## config.mk

```make
export PLATFORM = asap7
export DESIGN_NAME = leaf_stream_buffer
export DESIGN_NICKNAME = d
export VERILOG_FILES = /design/src/rtl/leaf_stream_buffer.sv
export SDC_FILE = /design/constraint.sdc
export NUM_CORES = 1
export LEC_CHECK = 0
export BUFFER_PORTS_ARGS = -buffer_cell BUFx2_ASAP7_75t_R
export CAP_MARGIN = 20
export CORE_MARGIN = 2
export CORE_UTILIZATION = 40
export CORNER = TC
export CTS_BUF_LIST = BUFx16f_ASAP7_75t_R
export CTS_CLUSTER_DIAMETER = 5
export DETAILED_ROUTE_END_ITERATION = 16
export PLACE_DENSITY = 0.56
export SYNTH_ARGS = -nofsm -noshare
export SYNTH_HDL_FRONTEND = slang
export SYNTH_SLANG_ARGS = --single-unit
```

## constraint.sdc

```tcl
# times in ps, capacitances in fF
create_clock -name clk_user -period 470 [get_ports clk_user]
set_input_delay 94 -clock clk_user [delete_from_list [all_inputs] [get_ports clk_user]]
set_output_delay 94 -clock clk_user [all_outputs]
set_load 5 [all_outputs]
```

## src/rtl/leaf_stream_buffer.sv

```systemverilog
// Per-channel elastic FIFO buffer between the leaf interface and an HLS user operator.
// First-word fall-through, per-channel flush, occupancy report and delivered-word counters.
module leaf_stream_buffer #(
    parameter int NUM_CH       = 2,
    parameter int PAYLOAD_BITS = 32,
    parameter int DEPTH_BITS   = 4,
    parameter int CNT_BITS     = 32
) (
    input  logic                                clk_user,
    input  logic                                reset,
    input  logic [NUM_CH*PAYLOAD_BITS-1:0]      in_data,
    input  logic [NUM_CH-1:0]                   in_vld,
    output logic [NUM_CH-1:0]                   in_ack,
    output logic [NUM_CH*PAYLOAD_BITS-1:0]      out_data,
    output logic [NUM_CH-1:0]                   out_vld,
    input  logic [NUM_CH-1:0]                   out_ack,
    input  logic [NUM_CH-1:0]                   flush,
    output logic [NUM_CH*(DEPTH_BITS+1)-1:0]    occupancy,
    output logic [NUM_CH*CNT_BITS-1:0]          xfer_count
);

    localparam int                  DEPTH    = 1 << DEPTH_BITS;
    localparam logic [DEPTH_BITS:0] OCC_FULL = (DEPTH_BITS+1)'(DEPTH);
    localparam logic [DEPTH_BITS:0] OCC_ZERO = (DEPTH_BITS+1)'(0);
    localparam logic [DEPTH_BITS:0] OCC_ONE  = (DEPTH_BITS+1)'(1);
    localparam logic [DEPTH_BITS-1:0] PTR_ZERO = DEPTH_BITS'(0);
    localparam logic [DEPTH_BITS-1:0] PTR_ONE  = DEPTH_BITS'(1);
    localparam logic [CNT_BITS-1:0] CNT_ZERO = CNT_BITS'(0);
    localparam logic [CNT_BITS-1:0] CNT_ONE  = CNT_BITS'(1);

    for (genvar gi = 0; gi < NUM_CH; gi++) begin : g_ch
        logic [PAYLOAD_BITS-1:0] r_mem [DEPTH];
        logic [DEPTH_BITS-1:0]   r_wr_ptr;
        logic [DEPTH_BITS-1:0]   r_rd_ptr;
        logic [DEPTH_BITS:0]     r_occ;
        logic [CNT_BITS-1:0]     r_xfer;
        logic                    w_full;
        logic                    w_empty;
        logic                    w_in_ack;
        logic                    w_push;
        logic                    w_pop;
        logic [DEPTH_BITS:0]     w_occ_next;

        // Handshake qualification and next occupancy; acceptance never looks at in_vld.
        always_comb begin
            w_full   = (r_occ == OCC_FULL);
            w_empty  = (r_occ == OCC_ZERO);
            w_in_ack = !w_full && !flush[gi] && !reset;
            w_push   = in_vld[gi] && w_in_ack;
            w_pop    = !w_empty && out_ack[gi];
            if (w_push && !w_pop) begin
                w_occ_next = r_occ + OCC_ONE;
            end else if (!w_push && w_pop) begin
                w_occ_next = r_occ - OCC_ONE;
            end else begin
                w_occ_next = r_occ;
            end
        end

        // Pointer, occupancy and delivered-count state; a pop during flush still counts.
        always_ff @(posedge clk_user) begin
            if (reset) begin
                r_wr_ptr <= PTR_ZERO;
                r_rd_ptr <= PTR_ZERO;
                r_occ    <= OCC_ZERO;
                r_xfer   <= CNT_ZERO;
            end else if (flush[gi]) begin
                r_wr_ptr <= PTR_ZERO;
                r_rd_ptr <= PTR_ZERO;
                r_occ    <= OCC_ZERO;
                if (w_pop) begin
                    r_xfer <= r_xfer + CNT_ONE;
                end
            end else begin
                if (w_push) begin
                    r_wr_ptr <= r_wr_ptr + PTR_ONE;
                end
                if (w_pop) begin
                    r_rd_ptr <= r_rd_ptr + PTR_ONE;
                    r_xfer   <= r_xfer + CNT_ONE;
                end
                r_occ <= w_occ_next;
            end
        end

        // Payload storage; contents are deliberately left unreset.
        always_ff @(posedge clk_user) begin
            if (w_push) begin
                r_mem[r_wr_ptr] <= in_data[gi*PAYLOAD_BITS +: PAYLOAD_BITS];
            end
        end

        assign in_ack[gi]                                      = w_in_ack;
        assign out_vld[gi]                                     = !w_empty;
        assign out_data[gi*PAYLOAD_BITS +: PAYLOAD_BITS]       = r_mem[r_rd_ptr];
        assign occupancy[gi*(DEPTH_BITS+1) +: (DEPTH_BITS+1)]  = r_occ;
        assign xfer_count[gi*CNT_BITS +: CNT_BITS]             = r_xfer;
    end

endmodule

```

==> results of run 1 <==
==> worst min-delay path: cells and delay by family <==
family / cells / cell delay (ps)
compound gates: 1 / 12
buf+inv: 1 / 14
simple gates: 1 / 28
==> power breakdown <==
group          switching (uW)  total, uW  internal (uW)
Sequential               77.6       3070           2990
Clock                    1650       4740           3080
Combinational             364        774            409
Total                    2090       8580           6490
==> cell type report <==
cell class	count	area (sq um)	area share, %
Clock inverter	126	14.4	1.65
Multi-Input combinational cell	3880	371	42.3
Timing Repair Buffer	481	62.8	7.16
Tap cell	403	11.8	1.34
Clock buffer	204	65.4	7.46
Inverter	551	24.4	2.79
Sequential cell	1122	327	37.3
==> stage by stage <==
stage / area [sq um] / util (%) / setup TNS (ps) / hold slack, ps / total power, uW
floorplan: 770 / - / 0 / 58.9 / 3710
global placement: 770 / 40.5 / 0 / 63.8 / 3840
detailed placement: 770 / 40.5 / 0 / 63.6 / 3840
CTS: 867 / 45.5 / -2947 / 10.5 / 8610
global route: 877 / 46.1 / -3209 / 19.3 / 8770
finish: 877 / 46.1 / -2068 / 31.3 / 8580
==> what timing repair did <==
item,CTS,global route
gates resized for setup,242,123
setup buffers,27,6
endpoints found under the setup margin,64,64
hold endpoints to repair,0,0
pin swaps,51,39
cloned,30,36
==> kinds of logic (layout without fill, tap and decap cells) <==
group,count (synthesis),after routing,synth area share [%]
compound gates,1853,1853,24.4
xor+xnor,34,34,0.708
fa+ha+maj,4,4,0.106
buf+inv,1079,1362,9.44
flops,1122,1122,42.5
simple gates,1989,1989,22.9
==> sequential cells by signal, indices dropped and copies added (netlist names), named ones only <==
name and count:
g_ch.r_mem 1024, g_ch.r_xfer 64, g_ch.r_occ 10, g_ch.r_rd_ptr 8, g_ch.r_wr_ptr 8
==> routing by layer <==
metal  global-route usage, %  part of all wire, %  vias up
M1                         -                    -    20400
M2                      22.5                   41    29800
M3                      19.4                   49     2386
M4                      2.13                  7.6      379
M5                      1.91                  2.5        0
M6                         0                    0        0
M7                         0                    0        -
==> layout by cell type, fill, tap and decap left out, drive strengths merged <==
cell,count
AO211,4
OA21,520
XNOR2,32
OAI21,88
OR5,29
OR4,41
AOI21,13
NOR2,582
AO21,772
OR3,165
AND2,38
FA,4
NOR3,2
AND5,10
NAND2,926
DFFHQN,1122
INV,661
XOR2,2
AND4,12
BUF,685
CKINVDC,16
OR2,75
AND3,109
AOI211,4
OA211,452
==> path summary, 6_finish.rpt <==
check | from | endpoint | slack, ps | depth (start not counted)
setup / recovery | register | out_data[17] | -44 | 8
hold / removal | flush[0] | g_ch[0].r_occ[3]$_SDFFE_PP0P_ | 31 | 3
hold reg to reg | g_ch[1].r_xfer[3]$_SDFFE_PP0P_ | g_ch[1].r_xfer[3]$_SDFFE_PP0P_ | 64 | 1
setup reg to reg | g_ch[1].r_occ[0]$_SDFFE_PP0P_ | g_ch[1].r_mem[5][11]$_DFFE_PP_ | 46 | 7
==> summary.txt, run 1 <==
Floorplanning
  • Area of the core: 1900 sq um
  • Row count: 161
  • Top Ports: 214
  • Die area: 2290 sq um
  • Die extent in y: 47.9 um
  • Die Width: 47.9 um
  • Initial core utilization: 40.4%

CTS
  • Clock transition at the registers of the reported paths: 12 ps
  • CTS tree: done
  • Root Driver: BUFx16f
  • CTS sink cnt: 1,122
  • TritonCTS buffer count: 176
  • H-tree Lvls: 4
  • Clock Latency Late Sink: 108 ps
  • CTS Buffer Depth: 3
  • CTS hold repair buffers: 0

Worst setup path
  • Worst path arrival time: 420 ps
  • Slowest stage delay, CP: 70 ps
  • CP Buf/Inv Count: 4
  • Worst EP required: 376 ps
  • Top Family by Delay on Critical Path: buffers and inverters
  • Startpoint Class: register
  • Critical path, cell by cell: BUFx6f > BUFx12f > BUFx24 > OA211x2 > OR3x1 > AND3x1 > AO21x1 > BUFx3
  • CP Max Fanout: 23
  • CP Capture Type: primary output
  • WS Path Type: register to primary output
  • Crit-path slowest cell: DFFHQNx3

Synthesis
  • Post-synth top area share: 42.5%
  • Post-synth top cells: 1,122 x DFFHQNx1, 926 x NAND2x1, 716 x AO21x1
  • Yosys warns: 1
  • Unique cell type count in the Yosys netlist: 29
  • Mapped Avg Cell Area: 0.127 sq um
  • Syn Nets: 6,157
  • Count leader, synth: DFFHQNx1
  • Synth area leaders: DFFHQNx1 43%, NAND2x1 11%, AO21x1 8.1%
  • Mapped Cells: 6,081
  • Post-synthesis register bit count: 1,122
  • Top FF cell, synth: DFFHQNx1
  • Fraction of registers with async set/reset: 0%
  • Seq/Total Area, Yosys: 42.5%
  • Cell taking the most area after synthesis: DFFHQNx1
  • Post-Syn Area: 770 sq um

Finish
  • Fin cells: 6,767
  • Final net count: 6,288
  • Fillers: 9,302
  • Syn-to-layout area delta: 13.9%
  • Share of cells above drive strength 1: 31.7%
  • N_diodes: 0

Route
  • DR iter-0 viols: 1,142
  • Post-route DRC violation count: 0
  • DR pass1 iterations: 4
  • Wire length on M2: 7.79 mm
  • Post-route ant nets: 0
  • Vias: 52,900
  • Total Wirelength: 19.0 mm
  • Drt via density: 7.82
  • Post-DR wirelength/cell: 2.81 um
  • M3 wire length: 9.31 mm
  • WL M4: 1.45 mm

Timing
  • Fin crit period: 514 ps
  • Final period util: 109%
  • Final Hold Viols: 0
  • Final worst setup slack: -44.2 ps
  • Clk_skew: 15.9 ps
  • Relative slew slack: 23.2%
  • Max frequency: 1940 MHz
  • RSZ-0062 raised after global routing: yes
  • Slew @ Worst Pin: 246 ps
  • Final setup vio count: 64
  • Fin. max-slew vios: 0

Global route
  • GRT overflow: 0
  • Global-route usage over all layers: 9.46%
  • Vias in the first global route: 46,500
  • Largest net degree at the start of global routing: 65
  • First-pass GRT wire length: 27.3 mm

Power
  • Static Leak: 0.971 uW
  • Peak VDD IR: 3640 uV
  • Power density over the cells: 9790 nW/um^2

Placed design
  • Placed Instances: 6,341
  • IO Port Bufs: 213
  • HPWL Detailed: 10.6 mm
  • GPL Wtd Cong: 0.548
  • Pre-CTS WS: 50.8 ps

Hold path
  • Worst hold path class: input pin to register

Outcome
  • Status: complete, but fails checks
  • Failing checks: setup timing

Run
  • Max-capacitance violation count: 0
No activity file was read; power rests on OpenSTA's default activity.
==> run 2, diff against run 1 <==
--- a/config.mk
+++ b/config.mk
@@ -13,7 +13,7 @@
 export CTS_BUF_LIST = BUFx16f_ASAP7_75t_R
 export CTS_CLUSTER_DIAMETER = 5
 export DETAILED_ROUTE_END_ITERATION = 16
-export PLACE_DENSITY = 0.56
+export PLACE_DENSITY = 0.58
 export SYNTH_ARGS = -nofsm -noshare
 export SYNTH_HDL_FRONTEND = slang
 export SYNTH_SLANG_ARGS = --single-unit
==> constraint.sdc (replaced) <==
# times in ps, capacitances in fF
create_clock -name clk_user -period 465 [get_ports clk_user]
set_input_delay 93 -clock clk_user [delete_from_list [all_inputs] [get_ports clk_user]]
set_output_delay 93 -clock clk_user [all_outputs]
set_load 5 [all_outputs]
==> run 2 against run 1 <==
Net effect:
- the run still ends with setup timing unresolved
- die area unchanged
- wire length down 0.96%
- clock power up 1%
- non-clock buffer count up 96
- hold slack worse by 0.66 ps
- global-route usage about the same
- critical path depth unchanged
- clock skew down 1.4 ps
- final area up 2.1%
- highest routed layer is now M6
==> summary.txt, run 2 (same netlist as run 1, synthesis figures left out) <==
Outcome
  • Status: complete, but fails checks
  • Failing checks: setup timing

Power
  • Power density over the cells: 9710 nW/um^2 (-0.83%)
  • Static Leak: 1.02 uW (+5.0%)
  • Peak VDD IR: 4630 uV (+27%)

Placed design
  • HPWL Detailed: 10.4 mm (-1.5%)
  • GPL Wtd Cong: 0.543 (-0.88%)
  • IO Port Bufs: 213 (unchanged)
  • Placed Instances: 6,380 (+0.62%)

Route
  • Total Wirelength: 18.8 mm (-0.96%)
  • Post-DR wirelength/cell: 2.75 um (-2.3%)
  • Post-route DRC violation count: 0 (unchanged)
  • Drt via density: 7.77 (-0.57%)
  • Post-route ant nets: 0 (unchanged)
  • DR pass1 iterations: 4 (unchanged)
  • DR iter-0 viols: 1,190 (+4.2%)
  • Vias: 53,300 (+0.83%)

Worst setup path
  • WS Path Type: register to primary output
  • CP Capture Type: primary output
  • Critical path, cell by cell: BUFx12f > BUFx6f > BUFx16f > OA211x2 > OA21x2 > AO21x1 > AO21x1 > BUFx3
  • Slowest stage delay, CP: 82 ps (+12 ps)
  • Startpoint Class: register
  • Worst path arrival time: 424 ps (+4 ps)
  • Most frequent CP cell: AO21x1
  • Crit-path slowest cell: DFFHQNx3
  • Worst EP required: 372 ps (-4 ps)
  • CP Max Fanout: 24 (+4.3%)

Timing
  • Final setup vio count: 64 (unchanged)
  • Worst hold slack: 30.6 ps (-0.659 ps)
  • Fin. max-slew vios: 0 (unchanged)
  • Slew @ Worst Pin: 197 ps (-48.7 ps)
  • Clk_skew: 14.5 ps (-1.40 ps)
  • Fin crit period: 517 ps
  • Max frequency: 1930 MHz
  • Final worst setup slack: -52.4 ps (-8.19 ps)
  • Relative slew slack: 38.4% (+15 points)
  • Final period util: 111%
  • Final Hold Viols: 0 (unchanged)
  • RSZ-0062 raised after global routing: yes

Floorplanning
  • Initial core utilization: 40.4% (unchanged)
  • Die Width: 47.9 um (unchanged)
  • Die area: 2290 sq um (unchanged)
  • Area of the core: 1900 sq um (unchanged)
  • Row count: 161 (unchanged)
  • Top Ports: 214 (unchanged)
  • Die extent in y: 47.9 um (unchanged)

Finish
  • Commonest non-fill, non-tap cells in the layout: 1,116 x DFFHQNx1, 907 x NAND2x1, 706 x AO21x1
  • Syn-to-layout area delta: 16.3%
  • Top reg by flops: g_ch.r_mem
  • Final net count: 6,383 (+1.5%)
  • Max reg flops: 1,024 (unchanged)
  • Share of cells above drive strength 1: 32.7% (+1.1 points)
  • Commonest non-fill, non-tap cell in the layout: DFFHQNx1
  • N_diodes: 0 (unchanged)
  • Fin cells: 6,862 (+1.4%)
  • Multi-input logic area: 371 sq um (+0.14%)
  • Register area: 327 sq um (unchanged)
  • Fillers: 9,220 (-0.88%)
  • Top flop regs: g_ch.r_mem (1024), g_ch.r_xfer (64), g_ch.r_occ (10)

CTS
  • CTS sink cnt: 1,122 (unchanged)
  • CTS tree: done
  • CTS hold repair buffers: 0 (unchanged)
  • Root Driver: BUFx16f
  • CTS Buffer Depth: 3 (unchanged)
  • Clock transition at the registers of the reported paths: 12 ps (about the same)
  • Clock Latency Late Sink: 108 ps (about the same)
  • TritonCTS buffer count: 173 (-1.7%)
  • H-tree Lvls: 4 (unchanged)

Global route
  • Global-route usage over all layers: 9.45% (-0.0095 points)
  • Vias in the first global route: 46,900 (+0.95%)
  • Largest net degree at the start of global routing: 65 (unchanged)
  • GRT overflow: 0 (unchanged)
  • First-pass GRT wire length: 27.2 mm (-0.15%)

Run
  • Max-capacitance violation count: 0 (unchanged)

Hold path
  • Worst hold path class: input pin to register
## run 2: path summary, 6_finish.rpt
kind | from | to | slack (ps) | cells after the start
setup / recovery | register | out_data[51] | -52 | 8
hold / removal | in_data[14] | g_ch[0].r_mem[14][14]$_DFFE_PP_ | 31 | 2
setup reg to reg | g_ch[1].r_occ[0]$_SDFFE_PP0P_ | g_ch[1].r_occ[3]$_SDFFE_PP0P_ | 47 | 11
hold reg to reg | g_ch[0].r_occ[2]$_SDFFE_PP0P_ | g_ch[0].r_occ[2]$_SDFFE_PP0P_ | 63 | 1
## run 2: where the power goes
group	internal [uW]	switching, uW
registers	3030	78.6
clock network	3090	1700
logic	428	371
## run 2: worst max-delay path, delay by kind of cell (launching register included)
kind | cells | cell delay, ps
AO/OA/AOI/OAI | 4 | 116
flip-flops | 1 | 82
buffers and inverters | 4 | 106
## run 2: area by class of cell
cell class,count,share of cell area [%]
timing repair inverter,2,0.0228
tap,403,1.31
inverter,551,2.77
multi-input combinational,3880,41.4
clock buffer,201,7.20
clock inverter,126,1.84
timing repair buffer,577,8.85
sequential,1122,36.6
## run 2: through the flow
stage / setup TNS [ps] / utilization [%] / power (uW) / cell area, sq um / setup WS (ps)
2_1_floorplan: 0 / - / 3750 / 770 / 43.6
3_3_place_gp: 0 / 40.7 / 3880 / 774 / 31.3
3_5_place_dp: 0 / 40.7 / 3880 / 774 / 33.7
4_1_cts: -3607 / 46.4 / 8710 / 884 / -66.1
5_1_grt: -3451 / 47.0 / 8880 / 895 / -63.2
6_report: -2441 / 47.0 / 8690 / 895 / -52.4
## run 2: per-layer routing
metal	wire [um]	part of all wire [%]	track usage, %
M3	9150	49	19.4
M6	9	0.048	0
M7	0	0	0
M5	541	2.9	2.00
M4	1560	8.3	2.40
M2	7580	40	22.2
## run 2: what timing repair did
action                     in CTS  in global routing
pin swaps                      62                 62
resized for setup             370                126
setup buffers                  41                 18
setup endpoints to repair      64                 64
gates cloned                   68                 30
==> run 3, diff against run 2 <==
--- a/config.mk
+++ b/config.mk
@@ -5,6 +5,7 @@
 export SDC_FILE = /design/constraint.sdc
 export NUM_CORES = 1
 export LEC_CHECK = 0
+export ABC_AREA = 1
 export BUFFER_PORTS_ARGS = -buffer_cell BUFx2_ASAP7_75t_R
 export CAP_MARGIN = 20
 export CORE_MARGIN = 2
==> run 3 against run 2 <==
Net effect:
- largest cell class unchanged
- first-iteration DRC count fell by 24%
- cell count fell by 4.6%
- critical path depth rose by 1
- hold slack got worse by 1.2 ps
- clock power fell by 4.8%
- the flow still finishes with violations (setup timing)
- non-clock buffer count fell by 79
==> summary.txt, run 3 <==
Outcome
  • Status: complete, but fails checks
  • Failing checks: setup timing

Worst setup path
  • RR Startpoint: g_ch[1].r_occ[3]$_SDFFE_PP0P_
  • Startpoint Class: register
  • Flop2flop setup slack: 41 ps (-6 ps)
  • Worst R2R Path Depth: 14 (+3)
  • Worst path arrival time: 413 ps (-11 ps)
  • Worst EP required: 372 ps (about the same)
  • WS Path Type: register to primary output
  • CP Max Fanout: 8 (-67%)
  • Capture point of the worst reg-to-reg path: g_ch[1].r_occ[3]$_SDFFE_PP0P_
  • CP Capture Type: primary output

Global route
  • Vias in the first global route: 46,100 (-1.8%)
  • Largest net degree at the start of global routing: 82 (+26%)
  • First-pass GRT wire length: 27.5 mm (+1.2%)
  • Global-route usage over all layers: 9.69% (+0.24 points)
  • GRT overflow: 0 (unchanged)

Route
  • Vias: 52,600 (-1.3%)
  • Post-route DRC violation count: 0 (unchanged)
  • Post-route ant nets: 0 (unchanged)
  • Drt via density: 8.04 (+3.5%)
  • DR pass1 iterations: 4 (unchanged)
  • Post-DR wirelength/cell: 2.94 um (+7.0%)
  • DR iter-0 viols: 902 (-24%)
  • Total Wirelength: 19.2 mm (+2.1%)

Synthesis
  • Fraction of registers with async set/reset: 0% (unchanged)
  • Yosys warns: 1 (unchanged)
  • Mapped Cells: 5,847 (-3.8%)
  • Count leader, synth: AO21x1
  • Top FF cell, synth: DFFHQNx1
  • Post-Syn Area: 752 sq um (-2.3%)
  • Unique cell type count in the Yosys netlist: 34 (+17%)
  • Post-synth top cells: 1,352 x AO21x1, 1,122 x DFFHQNx1, 791 x NOR2x1
  • Seq/Total Area, Yosys: 43.5% (+0.99 points)
  • Mapped Avg Cell Area: 0.129 sq um (+1.6%)
  • Syn Nets: 5,923 (-3.8%)
  • Synth area leaders: DFFHQNx1 43%, AO21x1 16%, NOR2x1 9.2%
  • Post-synth top area share: 43.5% (+0.99 points)
  • Post-synthesis register bit count: 1,122 (unchanged)
  • Cell taking the most area after synthesis: DFFHQNx1

CTS
  • CTS tree: done
  • TritonCTS buffer count: 165 (-4.6%)
  • CTS sink cnt: 1,122 (unchanged)
  • Root Driver: BUFx16f
  • Clock transition at the registers of the reported paths: 11 ps (about the same)
  • CTS Buffer Depth: 3 (unchanged)
  • H-tree Lvls: 4 (unchanged)
  • Clock Latency Late Sink: 107 ps (about the same)

Finish
  • Syn-to-layout area delta: 14.6%
  • Top flop regs: g_ch.r_mem (1024), g_ch.r_xfer (64), g_ch.r_occ (10)
  • Share of cells above drive strength 1: 17.7% (-15 points)
  • Final net count: 6,076 (-4.8%)
  • Max reg flops: 1,024 (unchanged)
  • N_diodes: 0 (unchanged)
  • Top reg by flops: g_ch.r_mem
  • Commonest non-fill, non-tap cell in the layout: AO21x1
  • Commonest non-fill, non-tap cells in the layout: 1,352 x AO21x1, 1,115 x DFFHQNx1, 791 x NOR2x1

Timing
  • Fin. max-slew vios: 0 (unchanged)
  • Clk_skew: 14.5 ps (-0.0343 ps)
  • Slew @ Worst Pin: 171 ps (-26.2 ps)
  • Worst hold slack: 29.5 ps (-1.18 ps)
  • Relative slew slack: 46.6% (+8.2 points)
  • Final Hold Viols: 0 (unchanged)
  • Final worst setup slack: -41.1 ps (+11.2 ps)
  • Final period util: 109% (-2.4 points)
  • Fin crit period: 506 ps (-11.2 ps)
  • RSZ-0062 raised after global routing: yes
  • Max frequency: 1980 MHz (+2.2%)
  • Final setup vio count: 64 (unchanged)

Hold path
  • Min-delay src: flush[0]
  • Hold endpoint: g_ch[0].r_occ[4]$_SDFFE_PP0P_
  • Worst hold path stage count: 4 (+2)
  • Worst hold path class: input pin to register

Power
  • Static Leak: 0.911 uW (-11%)
  • Peak VDD IR: 5240 uV (+13%)
  • Power density over the cells: 9810 nW/um^2 (+1.0%)

Placed design
  • Pre-CTS WS: -19.3 ps (-53.1 ps)
  • HPWL Detailed: 10.4 mm (-0.39%)
  • IO Port Bufs: 213 (unchanged)
  • GPL Wtd Cong: 0.544 (+0.20%)

Run
  • Max-capacitance violation count: 0 (unchanged)

Floorplanning
  • Die area: 2240 sq um (-2.1%)
  • Row count: 160 (-0.62%)
  • Die extent in y: 47.4 um (-1.0%)
  • Area of the core: 1870 sq um (-1.7%)
  • Initial core utilization: 40.2% (-0.22 points)
  • Top Ports: 214 (unchanged)
  • Die Width: 47.4 um (-1.0%)
run 3: where the power goes:
group	internal, uW	total [uW]	switching (uW)	leakage [uW]
logic	365	777	411	0.557
registers	3040	3120	81.7	0.244
clock network	2900	4560	1660	0.111
total	6300	8460	2150	0.911
run 3: kinds of logic after synthesis:
group | after synthesis | synth area share (%)
buf+inv | 827 | 7.38
simple gates | 1637 | 19.6
compound gates | 2253 | 29.4
xor+xnor | 4 | 0.0853
flops | 1122 | 43.5
fa+ha+maj | 4 | 0.109
run 3: per-layer routing:
layer / track usage (%) / routed length (um) / part of all wire (%) / up-vias
M6: 0 / 0 / 0 / 0
M3: 17.7 / 8440 / 44 / 2844
M4: 2.86 / 1970 / 10 / 399
M1: - / - / - / 19900
M7: 0 / 0 / 0 / -
M5: 2.20 / 536 / 2.8 / 2
M2: 24.8 / 8290 / 43 / 29500
run 3: metrics by stage:
step           TNS (ps)  instances  instance area, sq um  utilization (%)  power (uW)
2_1_floorplan         0       5847                   752                -        3750
3_3_place_gp      -21.3       6098                   758             40.5        3880
3_5_place_dp       -135       6098                   758             40.5        3880
4_1_cts           -2959       6490                   853             45.6        8470
5_1_grt           -3294       6544                   862             46.1        8640
6_report          -1984       6544                   862             46.1        8460
run 3: critical path, cell delays in order (launching register included):
cell,delay (ps)
DFFHQNx3,77
BUFx12f,31
INVx13,15
BUFx12f,22
AO21x1,18
AO21x1,23
AND3x1,30
NOR2x1,10
AO32x1,42
BUFx3,30
run 3: how the worst max path moves through the flow:
stage / from / slack, ps / end
after detailed placement: register / -19 / out_data[36]
after floorplan: g_ch[1].r_occ[3]$_SDFFE_PP0P_ / 15 / g_ch[1].r_occ[3]$_SDFFE_PP0P_
after global routing: register / -62 / out_data[42]
after global placement: register / -9 / out_data[50]
after CTS: register / -55 / out_data[42]
final: register / -41 / out_data[24]
run 3: layout make-up:
class | count | area [sq um]
Clock inverter | 122 | 16.4
Timing Repair inverter | 10 | 1.21
Multi-Input combinational cell | 3898 | 370
Tap cell | 401 | 11.7
Sequential cell | 1122 | 327
Fill cell | 9049 | 1010
Clock buffer | 188 | 60.3
Timing Repair Buffer | 498 | 61.7
Inverter | 305 | 14.2
run 3: what timing repair did:
item                       4_1_cts  5_1_grt
pin swaps                       51       44
resized for setup              225       63
setup endpoints to repair       64       64
hold buffers                     0        0
cloned                          40       26
setup buffers                   42       30
